[src/rtl/shift_add_mult4_pkg.sv]
// Shared types and constants for the shift-add multiply unit.
// Imported by the control stage and the adder slice.
package shift_add_mult4_pkg;

  typedef enum logic [1:0] {
    ST_IDLE = 2'b00,
    ST_RUN  = 2'b01,
    ST_DONE = 2'b10
  } state_e;

  localparam int unsigned OP_W   = 4;
  localparam int unsigned PROD_W = 2 * OP_W;

  localparam logic [1:0] LAST_ITER = 2'd3;

endpackage

[src/rtl/shift_add_mult4_rca4.sv]
// Combinational 4-bit ripple-carry adder.
// Built from four full-adder slices chained on carry.
module rca4 (
  input  logic [3:0] a_i,
  input  logic [3:0] b_i,
  input  logic       cin_i,
  output logic [3:0] sum_o,
  output logic       cout_o
);

  logic [4:0] c;

  assign c[0] = cin_i;

  for (genvar i = 0; i < 4; i++) begin : g_fa
    assign sum_o[i] = a_i[i] ^ b_i[i] ^ c[i];
    assign c[i+1]   = (a_i[i] & b_i[i])
                    | (c[i] & (a_i[i] ^ b_i[i]));
  end

  assign cout_o = c[4];

endmodule

[src/rtl/shift_add_mult4.sv]
// Sequential 4x4 unsigned shift-add multiplier.
// One operand pair per start; 8-bit product with a done pulse.
module shift_add_mult4
  import shift_add_mult4_pkg::*;
(
  input  logic                clk,
  input  logic                rst,
  input  logic                start,
  input  logic [OP_W-1:0]     a,
  input  logic [OP_W-1:0]     b,
  output logic                busy,
  output logic                done,
  output logic [PROD_W-1:0]   product
);

  state_e              state_q;
  logic [OP_W-1:0]     m_q;
  logic [OP_W-1:0]     acc_q;
  logic [OP_W-1:0]     q_q;
  logic                c_q;
  logic [1:0]          cnt_q;
  logic [PROD_W-1:0]   prod_q;

  logic [OP_W-1:0]     sum;
  logic                cout;
  logic                c_d;
  logic [OP_W-1:0]     acc_d;
  logic [OP_W-1:0]     q_d;

  rca4 u_add (
    .a_i    (acc_q),
    .b_i    (m_q),
    .cin_i  (1'b0),
    .sum_o  (sum),
    .cout_o (cout)
  );

  // 9-bit right shift of {C,A,Q}; adder carry lands in A[3]
  always_comb begin
    c_d   = 1'b0;
    acc_d = acc_q;
    q_d   = q_q;
    if (q_q[0]) begin
      {c_d, acc_d, q_d} = {1'b0, cout, sum, q_q[3:1]};
    end else begin
      {c_d, acc_d, q_d} = {1'b0, c_q, acc_q, q_q[3:1]};
    end
  end

  always_ff @(posedge clk) begin
    if (rst) begin
      state_q <= ST_IDLE;
      m_q     <= '0;
      acc_q   <= '0;
      q_q     <= '0;
      c_q     <= 1'b0;
      cnt_q   <= '0;
      prod_q  <= '0;
    end else begin
      unique case (state_q)
        ST_IDLE: begin
          if (start) begin
            m_q     <= a;
            q_q     <= b;
            acc_q   <= '0;
            c_q     <= 1'b0;
            cnt_q   <= '0;
            state_q <= ST_RUN;
          end
        end
        ST_RUN: begin
          c_q   <= c_d;
          acc_q <= acc_d;
          q_q   <= q_d;
          cnt_q <= cnt_q + 2'd1;
          if (cnt_q == LAST_ITER) begin
            prod_q  <= {acc_d, q_d};
            state_q <= ST_DONE;
          end
        end
        ST_DONE: begin
          state_q <= ST_IDLE;
        end
        default: begin
          state_q <= ST_IDLE;
        end
      endcase
    end
  end

  assign busy    = (state_q == ST_RUN);
  assign done    = (state_q == ST_DONE);
  assign product = prod_q;

endmodule

[config.mk]
export PLATFORM = ihp-sg13g2
export DESIGN_NAME = shift_add_mult4
export DESIGN_NICKNAME = d
export VERILOG_FILES = /design/src/rtl/shift_add_mult4_pkg.sv /design/src/rtl/shift_add_mult4_rca4.sv /design/src/rtl/shift_add_mult4.sv
export SDC_FILE = /design/constraint.sdc
export NUM_CORES = 1
export LEC_CHECK = 0
export BUFFER_PORTS_ARGS = -buffer_cell sg13g2_buf_2
export CAP_MARGIN = 20
export CORE_MARGIN = 30
export CORE_UTILIZATION = 58
export CTS_BUF_LIST = sg13g2_buf_4 sg13g2_buf_8
export DETAILED_ROUTE_END_ITERATION = 8
export PLACE_DENSITY = 0.94
export SETUP_SLACK_MARGIN = 0.3
export SLEW_MARGIN = 10
export SYNTH_ARGS = -nofsm -noshare
export SYNTH_HDL_FRONTEND = slang
export SYNTH_HIERARCHICAL = 1
export SYNTH_SLANG_ARGS = --single-unit
[constraint.sdc]
create_clock -name clk -period 1.5 [get_ports clk]
set_input_delay 0.15 -clock clk [delete_from_list [all_inputs] [get_ports clk]]
set_output_delay 0.15 -clock clk [all_outputs]
set_load 0.1 [all_outputs]
# Word level (Yosys, flattened, before mapping)
# Index checks and enable logic that the tools add are counted.
[totals]
input_bits = 11
out_inout_bits = 10
reg_bits = 25
[op_classes]
add_sub_neg = 1
n_mux = 13
eq_ne = 5
n_bitwise = 17
reduce_logical = 6
[op_table]
columns = ["cell", "n"]
rows = [
  ["$mux W4", 4],
  ["$pmux W4 S2", 2],
  ["$pmux W2 S2", 2],
  ["$reduce_and A2 Y1", 4],
  ["$and A1 B1 Y1", 7],
  ["$xor A1 B1 Y1", 7],
  ["$mux W2", 3],
  ["$eq A2 B2 Y1 const B", 2],
  ["$or A1 B1 Y1", 3],
  ["$add A2 B1 Y2 const B", 1],
  ["$eq A2 B1 Y1 const B", 1],
  ["$logic_not A2 Y1", 1],
  ["$ne A2 B1 Y1 const B", 1],
  ["$ne A2 B2 Y1 const B", 1],
  ["$pmux W1 S2", 1],
  ["$reduce_bool A2 Y1", 1],
  ["$mux W1", 1],
]

# Depth between registers and ports, before layout
# Gate-level depths: netlist (run 1).
[depth]
ltp_word = 9
mapped_depth = 8

# Cells and area by module
# Netlist (run 1), hierarchy kept.
[by_module_without_submodules]
columns = ["mod", "seq_area_each_um2", "area_per_inst_um2", "n_inst", "cells_each"]
rows = [
  ["shift_add_mult4", 1175.7, 2251.6, 1, 132],
  ["rca4", 0.0, 241.3, 1, 22],
]

# Worst setup path before layout (run 1)
# Ideal clock, no wire load.
[synth_path]
path_kind = "flip-flop to output port"
from = "register state_q[1]"
to = "output done"
t_required_ps = 1350
n_path_buf = 0
arrival_ps = 914
slack_ps = 436
path_stages_with_launch = 3
path_cell_list = "dfrbpq_1 inv_1 nor2_1"
[synth_between]
elab_chain_cells = 1
[synth_rtl]
columns = ["item", "line", "rtl"]
rows = [
  ["start: declaration", "shift_add_mult4.sv:16", "state_e state_q;"],
  ["start signal: assignment", "shift_add_mult4.sv:52", "state_q <= ST_IDLE;"],
  ["start signal: assignment", "shift_add_mult4.sv:68", "state_q <= ST_RUN;"],
  ["start signal: assignment", "shift_add_mult4.sv:78", "state_q <= ST_DONE;"],
  ["$eq A2 B2 Y1", "shift_add_mult4.sv:92", "assign done = (state_q == ST_DONE);"],
  ["end: declaration", "shift_add_mult4.sv:12", "output logic done,"],
]
# Every way passes these cells.

# Final worst setup path (run 1)
[layout_path]
from = "register m_q[0]"
to = "register prod_q[6] (netlist: product[6])"
[layout_between]
elab_chain_cells = 7
[layout_rtl]
columns = ["item", "line", "rtl"]
rows = [
  ["start: declaration", "shift_add_mult4.sv:17", "logic [OP_W-1:0] m_q;"],
  ["start signal: assignment", "shift_add_mult4.sv:53", "m_q <= '0;"],
  ["start signal: assignment", "shift_add_mult4.sv:63", "m_q <= a;"],
  ["$and A1 B1 Y1", "shift_add_mult4_rca4.sv:17", "assign c[i+1] = (a_i[i] & b_i[i])"],
  ["$and A1 B1 Y1", "shift_add_mult4_rca4.sv:18", "| (c[i] & (a_i[i] ^ b_i[i]));"],
  ["$or A1 B1 Y1", "shift_add_mult4_rca4.sv:18", ""],
  ["$and A1 B1 Y1", "shift_add_mult4_rca4.sv:18", ""],
  ["$or A1 B1 Y1", "shift_add_mult4_rca4.sv:18", ""],
  ["$xor A1 B1 Y1", "shift_add_mult4_rca4.sv:16", "assign sum_o[i] = a_i[i] ^ b_i[i] ^ c[i];"],
  ["net sum[3]", "shift_add_mult4.sv:24", "logic [OP_W-1:0] sum;"],
  ["$mux W4", "shift_add_mult4.sv:43", "if (q_q[0]) begin"],
  ["end signal: assignment", "shift_add_mult4.sv:77", "prod_q <= {acc_d, q_d};"],
  ["end: declaration", "shift_add_mult4.sv:22", "logic [PROD_W-1:0] prod_q;"],
]
# The timed path passes the listed nets, and every way through them passes these cells.
# A chain may end at the register's enable or synchronous reset.

==> flow_results.xml, run 1 <==
<?xml version="1.0" encoding="UTF-8"?>
<metrics>
  <group name="outcome">
    <metric name="run_status" unit="">completed</metric>
  </group>
  <group name="setup_path">
    <metric name="reg2reg_setup_slack" unit="ns">0.33</metric>
    <metric name="timing.rr.start" unit="">m_q[0]</metric>
    <metric name="path_max_fanout" unit="">5</metric>
    <metric name="worst-endpoint-required" unit="ns">1.56</metric>
    <metric name="worstSetupStartpoint" unit="">m_q[0]</metric>
    <metric name="worst_setup_path_endpoint" unit="">product[6]</metric>
    <metric name="worst_reg2reg_path_endpoint" unit="">product[6]</metric>
    <metric name="ff2ff_path_depth" unit="">8</metric>
    <metric name="worst_ep_arrival_time" unit="ns">1.23</metric>
    <metric name="crit_path_end_kind" unit="">register</metric>
    <metric name="startpoint_type" unit="">register</metric>
    <metric name="setup.worst_path.class" unit="">register to register</metric>
  </group>
  <group name="finish">
    <metric name="insertedDiodeCount" unit="">0</metric>
    <metric name="area_growth_syn_to_layout" unit="%">18.0</metric>
    <metric name="post_route_cells_drive_above_1_share" unit="%">18.6</metric>
    <metric name="multi_input_comb_area" unit="um2">1140</metric>
    <metric name="seq_area" unit="um2">1180</metric>
    <metric name="nets" unit="">223</metric>
    <metric name="utilization" unit="%">70.1</metric>
    <metric name="post_route_insts_no_fill" unit="">210</metric>
    <metric name="final_cell_mix" unit="">o21ai_1, tiehi, dfrbpq_1, buf_2, a21oi_1</metric>
    <metric name="nFillCells" unit="">200</metric>
    <metric name="layout.cells.most_common" unit="">o21ai_1</metric>
  </group>
  <group name="synthesis">
    <metric name="syn-instance-count" unit="">154</metric>
    <metric name="post-synth-top-area-cell" unit="">dfrbpq_1</metric>
    <metric name="synth_sequential_area_ratio" unit="%">47.2</metric>
    <metric name="synth.yosys.warnings" unit="">4</metric>
    <metric name="syn-cell-area" unit="um2">2490</metric>
    <metric name="synth.lib_cells_used.distinct" unit="">32</metric>
    <metric name="ys_seq_elements" unit="">24</metric>
    <metric name="synth_top_cell_area_share" unit="%">47.2</metric>
    <metric name="synth.top_cells.by_area" unit="">dfrbpq_1, o21ai_1, a21oi_1, xnor2_1, nand3_1</metric>
    <metric name="avgSynthCellArea" unit="um2">16.2</metric>
  </group>
  <group name="sta">
    <metric name="post-route-period-util" unit="%">78.0</metric>
    <metric name="skew" unit="ns">0.00446</metric>
    <metric name="fanout_violations" unit="">0</metric>
    <metric name="slew_at_the_pin_closest_to_its_max_slew_limit" unit="ns">0.223</metric>
    <metric name="timing.slew.headroom" unit="%">91.1</metric>
    <metric name="rsz0062_at_grt" unit="">yes</metric>
    <metric name="final-max-slew-violation-count" unit="">0</metric>
    <metric name="period_needed" unit="ns">1.17</metric>
    <metric name="hold_violations" unit="">0</metric>
    <metric name="fmax" unit="GHz">0.855</metric>
    <metric name="setup-tns-final" unit="ns">0</metric>
    <metric name="final-setup-viol-count" unit="">0</metric>
  </group>
  <group name="route">
    <metric name="totalWireLength" unit="um">4920</metric>
    <metric name="route.detailed.vias_per_inst" unit="">5.95</metric>
    <metric name="detail_route.first_pass.iterations" unit="">4</metric>
    <metric name="detailedRoute.firstIterationViolations" unit="">123</metric>
    <metric name="wire_per_inst" unit="um">23.4</metric>
    <metric name="num_vias" unit="">1250</metric>
    <metric name="route.detailed.drc" unit="">0</metric>
    <metric name="antenna_violating_nets_post_route" unit="">0</metric>
  </group>
  <group name="die">
    <metric name="number_of_tap_instances" unit="">0</metric>
    <metric name="placement_row_count" unit="">17</metric>
    <metric name="design.portCount" unit="">21</metric>
    <metric name="floorplan.die_area" unit="um2">15800</metric>
    <metric name="dieWidth" unit="um">126</metric>
    <metric name="die_height" unit="um">126</metric>
    <metric name="starting_density" unit="%">59.4</metric>
    <metric name="core_area" unit="um2">4190</metric>
  </group>
  <group name="power_and_ir_drop">
    <metric name="comb_power_share" unit="%">8.7</metric>
    <metric name="power_frac_seq" unit="%">71.7</metric>
    <metric name="leakage" unit="nW">94.0</metric>
    <metric name="power_report.internal_total" unit="W">0.00105</metric>
    <metric name="power.switching_fraction" unit="%">16.4</metric>
    <metric name="total_switching_power" unit="W">0.000207</metric>
    <metric name="vdd.ir_drop.worst" unit="V">0.00473</metric>
    <metric name="power_frac_clock" unit="%">19.7</metric>
    <metric name="p_per_area" unit="nW/um2">429</metric>
  </group>
  <group name="clock_tree">
    <metric name="cts-htree-levels" unit="">2</metric>
    <metric name="clock-sinks" unit="">24</metric>
    <metric name="tritoncts" unit="">done</metric>
    <metric name="clk_path_buf_depth" unit="">2</metric>
    <metric name="clk_pin_slew" unit="ns">0.05</metric>
    <metric name="worst_skew_pair.late_latency" unit="ns">0.19</metric>
    <metric name="numCtsBuffers" unit="">5</metric>
    <metric name="cts_root_buf" unit="">buf_4</metric>
  </group>
  <group name="global_routing">
    <metric name="grt_start_max_net_pins" unit="">9</metric>
    <metric name="total_routing_resource_utilization_after_global_routing" unit="%">4.37</metric>
    <metric name="grt_first_pass_wirelength" unit="um">7700</metric>
    <metric name="grt_pass1_vias" unit="">1189</metric>
    <metric name="grt_antenna_before_repair" unit="">0</metric>
    <metric name="grt_overflow_total" unit="">0</metric>
  </group>
  <group name="placement">
    <metric name="dpl.cell_count" unit="">199</metric>
    <metric name="globalplace.congestion" unit="">0.498</metric>
    <metric name="numPortBuffers" unit="">20</metric>
    <metric name="dp_hpwl" unit="um">3750</metric>
  </group>
  <group name="job">
    <metric name="drv_cap" unit="">0</metric>
  </group>
  <group name="hold_path">
    <metric name="hold_path_class" unit="">input port to register</metric>
  </group>
</metrics>
-- state kept, by name (all words and copies together) (netlist names) --
signal	flops
product	8
state_q	2
cnt_q	2
m_q	4
q_q	4
acc_q	4
-- synthesized netlist by cell type --
cell type and instances:
a21oi_2 1, nor2b_1 7, nand2b_1 1, nor2_1 3, nand4_1 2, mux2_1 4, nand2_1 12, a221oi_1 3
buf_4 1, inv_1 6, or2_2 2, dfrbpq_1 24, xnor2_1 7, tiehi 1, xor2_1 1, and3_1 3
buf_2 3, o21ai_1 26, nand2b_2 1, nand3b_1 3, nor3_1 1, nor2_2 1, and2_1 2, inv_4 1
tielo 1, nand3_1 11, or2_1 1, nand2_2 1, buf_1 2, a22oi_1 2, buf_8 3, a21oi_1 17
-- worst min-delay path by stage --
| stage | from | endpoint | cells past startpoint |
|---|---|---|---|
| 3_3_place_gp | product[3] | product[3] | 2 |
| 2_1_floorplan | a[0] | m_q[0] | 2 |
| 5_1_grt | a[3] | m_q[3] | 3 |
| 3_5_place_dp | product[0] | product[0] | 2 |
| 4_1_cts | rst | acc_q[3] | 2 |
| 6_report | a[3] | m_q[3] | 3 |
-- per-layer routing --
| layer | GRT usage (%) | vias to the layer above | wire length [um] |
|---|---|---|---|
| Metal1 | - | 642 | - |
| Metal5 | 0 | - | 0 |
| Metal4 | 0.0586 | 0 | 271 |
| Metal2 | 11.9 | 555 | 2700 |
| Metal3 | 6.24 | 53 | 1950 |
-- final cells by class --
type / count / area share [%]
flip-flops and latches: 24 / 40.2
multi-input cells: 112 / 38.7
repair buffers: 34 / 10.2
tie cells: 28 / 6.91
clock buffers: 5 / 2.47
inverters: 7 / 1.48
-- critical path, cell delays in order, from the launching register on --
cell	delay, ns
dfrbpq_2	0.21
o21ai_1	0.15
a21oi_2	0.12
o21ai_1	0.12
nand2_1	0.09
xnor2_1	0.09
mux2_1	0.13
nand2_2	0.06
o21ai_1	0.08
-- power by group through the flow --
stage | combinational (W) | sequential [W] | clock, W
3_5_place_dp | 0.0000993 | 0.000913 | 0
4_1_cts | 0.000104 | 0.000902 | 0.000256
5_1_grt | 0.000120 | 0.000904 | 0.000275
6_report | 0.000109 | 0.000904 | 0.000248
3_3_place_gp | 0.0000946 | 0.000911 | 0
2_1_floorplan | 0.0000859 | 0.000906 | 0
-- logic make-up after synthesis --
| family | after synthesis | synth area share, % |
|---|---|---|
| buffers and inverters | 16 | 6.84 |
| flip-flops | 24 | 47.2 |
| multiplexers | 4 | 2.91 |
| other | 2 | 0.582 |
| AND/OR/NAND/NOR | 51 | 19.0 |
| AO/OA/AOI/OAI | 49 | 18.8 |
| XOR/XNOR | 8 | 4.66 |
-- per-stage QoR --
stage                     total power (W)  setup WS [ns]  instance area, um2  hold WS [ns]
after floorplan                  0.000992          0.436                2680         0.257
after global placement            0.00101          0.421                2790         0.290
after detailed placement          0.00101          0.301                2790         0.299
after CTS                         0.00126          0.320                2920         0.128
after global routing              0.00130          0.265                2940         0.122
final                             0.00126          0.331                2940         0.131
-- repair_timing --
| item | 4_1_cts | 5_1_grt |
|---|---|---|
| setup buffers | 5 | 1 |
| hold buffers | 0 | 0 |
| setup endpoints to repair | 2 | 6 |
| gates resized for setup | 3 | 6 |
| pin swaps | 2 | 7 |
No activity file was read; power rests on OpenSTA's default activity.
==> run 2: changes to the inputs <==
==> constraint.sdc (replaced) <==
create_clock -name clk -period 1.1 [get_ports clk]
set_input_delay 0.11 -clock clk [delete_from_list [all_inputs] [get_ports clk]]
set_output_delay 0.11 -clock clk [all_outputs]
set_load 0.1 [all_outputs]
==> run 2 against run 1 <==
Effect of this change:
- the flow now finishes with violations (negative setup slack)
- setup slack worse by 0.41 ns
- first-iteration DRC count fell by 9.8%
- cell count up 5.2%
- fmax decreased by 1.0%
- via count up 9.9%
- die area is the same
- clock skew increased by 0.0039 ns
- sequential power up 36%
- combinational power up 83%
- critical path depth unchanged
- non-clock buffer count is 8 higher
- largest cell class unchanged
==> flow_results.xml, run 2 (same netlist as run 1, synthesis figures left out) <==
<?xml version="1.0" encoding="UTF-8"?>
<metrics>
  <group name="global_routing">
    <metric name="grt_pass1_vias" unit="">1314</metric>
    <metric name="total_routing_resource_utilization_after_global_routing" unit="%">5.23</metric>
    <metric name="grt_start_max_net_pins" unit="">9</metric>
    <metric name="metal4_usage" unit="%">0.264</metric>
    <metric name="grtUsagemetal3" unit="%">6.26</metric>
    <metric name="grt_first_pass_wirelength" unit="um">8920</metric>
    <metric name="grt_overflow_total" unit="">0</metric>
    <metric name="grt_antenna_before_repair" unit="">0</metric>
    <metric name="globalRoutemetal2Util" unit="%">15.5</metric>
    <metric name="gr-max-usage-layer" unit="">Metal2</metric>
  </group>
  <group name="finish">
    <metric name="seq_area" unit="um2">1190</metric>
    <metric name="multi_input_comb_area" unit="um2">1180</metric>
    <metric name="nets" unit="">231</metric>
    <metric name="largest_register_ff_count" unit="">8</metric>
    <metric name="layout.cells.most_common" unit="">o21ai_1</metric>
    <metric name="area_growth_syn_to_layout" unit="%">29.9</metric>
    <metric name="nFillCells" unit="">176</metric>
    <metric name="utilization" unit="%">77.2</metric>
    <metric name="insertedDiodeCount" unit="">0</metric>
    <metric name="final_cell_mix" unit="">o21ai_1, tiehi, buf_2</metric>
    <metric name="post_route_cells_drive_above_1_share" unit="%">28.1</metric>
  </group>
  <group name="die">
    <metric name="number_of_tap_instances" unit="">0</metric>
    <metric name="design.portCount" unit="">21</metric>
    <metric name="core_area" unit="um2">4190</metric>
    <metric name="floorplan.die_area" unit="um2">15800</metric>
    <metric name="dieWidth" unit="um">126</metric>
    <metric name="die_height" unit="um">126</metric>
    <metric name="placement_row_count" unit="">17</metric>
    <metric name="starting_density" unit="%">59.4</metric>
  </group>
  <group name="sta">
    <metric name="timing.slew.headroom" unit="%">90.8</metric>
    <metric name="period_needed" unit="ns">1.18</metric>
    <metric name="final-setup-viol-count" unit="">6</metric>
    <metric name="fanout_violations" unit="">0</metric>
    <metric name="post-route-period-util" unit="%">107</metric>
    <metric name="hold_violations" unit="">0</metric>
    <metric name="finalHoldWorstSlack" unit="ns">0.0788</metric>
    <metric name="fmax" unit="GHz">0.846</metric>
    <metric name="final.setup.worst_slack" unit="ns">-0.0814</metric>
    <metric name="slew_at_the_pin_closest_to_its_max_slew_limit" unit="ns">0.231</metric>
    <metric name="skew" unit="ns">0.00833</metric>
    <metric name="final-max-slew-violation-count" unit="">0</metric>
    <metric name="rsz0062_at_grt" unit="">yes</metric>
  </group>
  <group name="setup_path">
    <metric name="delay_of_the_slowest_cell_on_the_worst_path" unit="ns">0.19</metric>
    <metric name="worst-endpoint-required" unit="ns">1.17</metric>
    <metric name="slowest_library_cell_on_the_worst_path" unit="">dfrbpq_2</metric>
    <metric name="worst_ep_arrival_time" unit="ns">1.25</metric>
    <metric name="path_max_fanout" unit="">2</metric>
    <metric name="startpoint_type" unit="">register</metric>
    <metric name="crit_path_end_kind" unit="">register</metric>
    <metric name="critical_path.cell_chain" unit="">o21ai_1, buf_1, buf_1, and2_1, xnor2_1, mux2_1, nand2_2, o21ai_1</metric>
    <metric name="setup.worst_path.class" unit="">register to register</metric>
  </group>
  <group name="power_and_ir_drop">
    <metric name="vdd.ir_drop.worst" unit="V">0.00470</metric>
    <metric name="p_per_area" unit="nW/um2">561</metric>
    <metric name="leakage" unit="nW">84.3</metric>
    <metric name="finalPower" unit="W">0.00182</metric>
  </group>
  <group name="route">
    <metric name="wl_metal4" unit="um">582</metric>
    <metric name="detail_route.first_pass.iterations" unit="">4</metric>
    <metric name="num_vias" unit="">1374</metric>
    <metric name="route.detailed.drc" unit="">0</metric>
    <metric name="wirelength_metal2" unit="um">3190</metric>
    <metric name="routed-wl-metal3" unit="um">2070</metric>
    <metric name="route.detailed.vias_per_inst" unit="">6.22</metric>
    <metric name="totalWireLength" unit="um">5840</metric>
    <metric name="detailedRoute.firstIterationViolations" unit="">111</metric>
    <metric name="antenna_violating_nets_post_route" unit="">0</metric>
    <metric name="wire_per_inst" unit="um">26.4</metric>
  </group>
  <group name="clock_tree">
    <metric name="cts_root_buf" unit="">buf_4</metric>
    <metric name="numCtsBuffers" unit="">5</metric>
    <metric name="clk_pin_slew" unit="ns">0.05</metric>
    <metric name="clock-sinks" unit="">24</metric>
    <metric name="tritoncts" unit="">done</metric>
    <metric name="cts-htree-levels" unit="">2</metric>
    <metric name="clk_path_buf_depth" unit="">2</metric>
    <metric name="worst_skew_pair.late_latency" unit="ns">0.21</metric>
  </group>
  <group name="placement">
    <metric name="place_worst_setup_slack" unit="ns">-0.0579</metric>
    <metric name="globalplace.congestion" unit="">0.494</metric>
    <metric name="dp_hpwl" unit="um">3930</metric>
    <metric name="numPortBuffers" unit="">20</metric>
  </group>
  <group name="outcome">
    <metric name="failing_checks" unit="">negative setup slack</metric>
    <metric name="run_status" unit="">finished, violations left</metric>
  </group>
  <group name="job">
    <metric name="drv_cap" unit="">0</metric>
  </group>
  <group name="hold_path">
    <metric name="hold_path_class" unit="">input port to register</metric>
  </group>
</metrics>
run 2: final timing paths:
check	cells after the start	endpoint	slack, ns	from
max reg2reg	8	product[4]	-0.08	m_q[0]
max	8	product[4]	-0.08	m_q[0]
min	3	m_q[1]	0.08	a[1]
min reg2reg	2	product[7]	0.32	product[7]
run 2: cell type report:
type                       instances  share of cell area (%)
sequential                        24                    36.6
timing repair buffer              42                    16.2
clock inverter                     3                   0.504
multi-input combinational        112                    36.4
inverter                           7                    1.74
clock buffer                       5                    2.24
tie                               28                    6.27
run 2: layer usage:
| metal | up-vias | share of wire [%] |
|---|---|---|
| Metal1 | 660 | - |
| Metal2 | 608 | 55 |
| Metal3 | 106 | 35 |
| Metal4 | 0 | 10 |
| Metal5 | - | 0 |
run 2: metrics by stage:
| step | TNS [ns] | instance area [um2] | cells |
|---|---|---|---|
| final | -0.297 | 3240 | 221 |
| after global routing | -0.712 | 3240 | 221 |
| after CTS | -0.0125 | 3180 | 220 |
| after detailed placement | -0.0769 | 2880 | 202 |
| after global placement | 0 | 2880 | 202 |
| after floorplan | 0 | 2700 | 180 |
run 2: power breakdown:
part	total (W)	internal [W]	switching, W
Clock	0.000386	0.000176	0.000209
Combinational	0.000200	0.0000950	0.000104
Sequential	0.00123	0.00121	0.0000215
run 2: critical path, delay by kind of cell (launching register included):
family,cells,cell delay (ns)
muxes,1,0.12
DFF,1,0.19
and+or+nand+nor,2,0.17
xor gates and xnor gates,1,0.09
AOI/OAI and AO/OA,2,0.28
buffers and inverters,2,0.19
run 2: repair_timing:
action | CTS | global route
resized for setup | 23 | 9
pin swaps | 15 | 13
hold buffers | 0 | 0
setup endpoints to repair | 24 | 25
setup buffers | 10 | 1
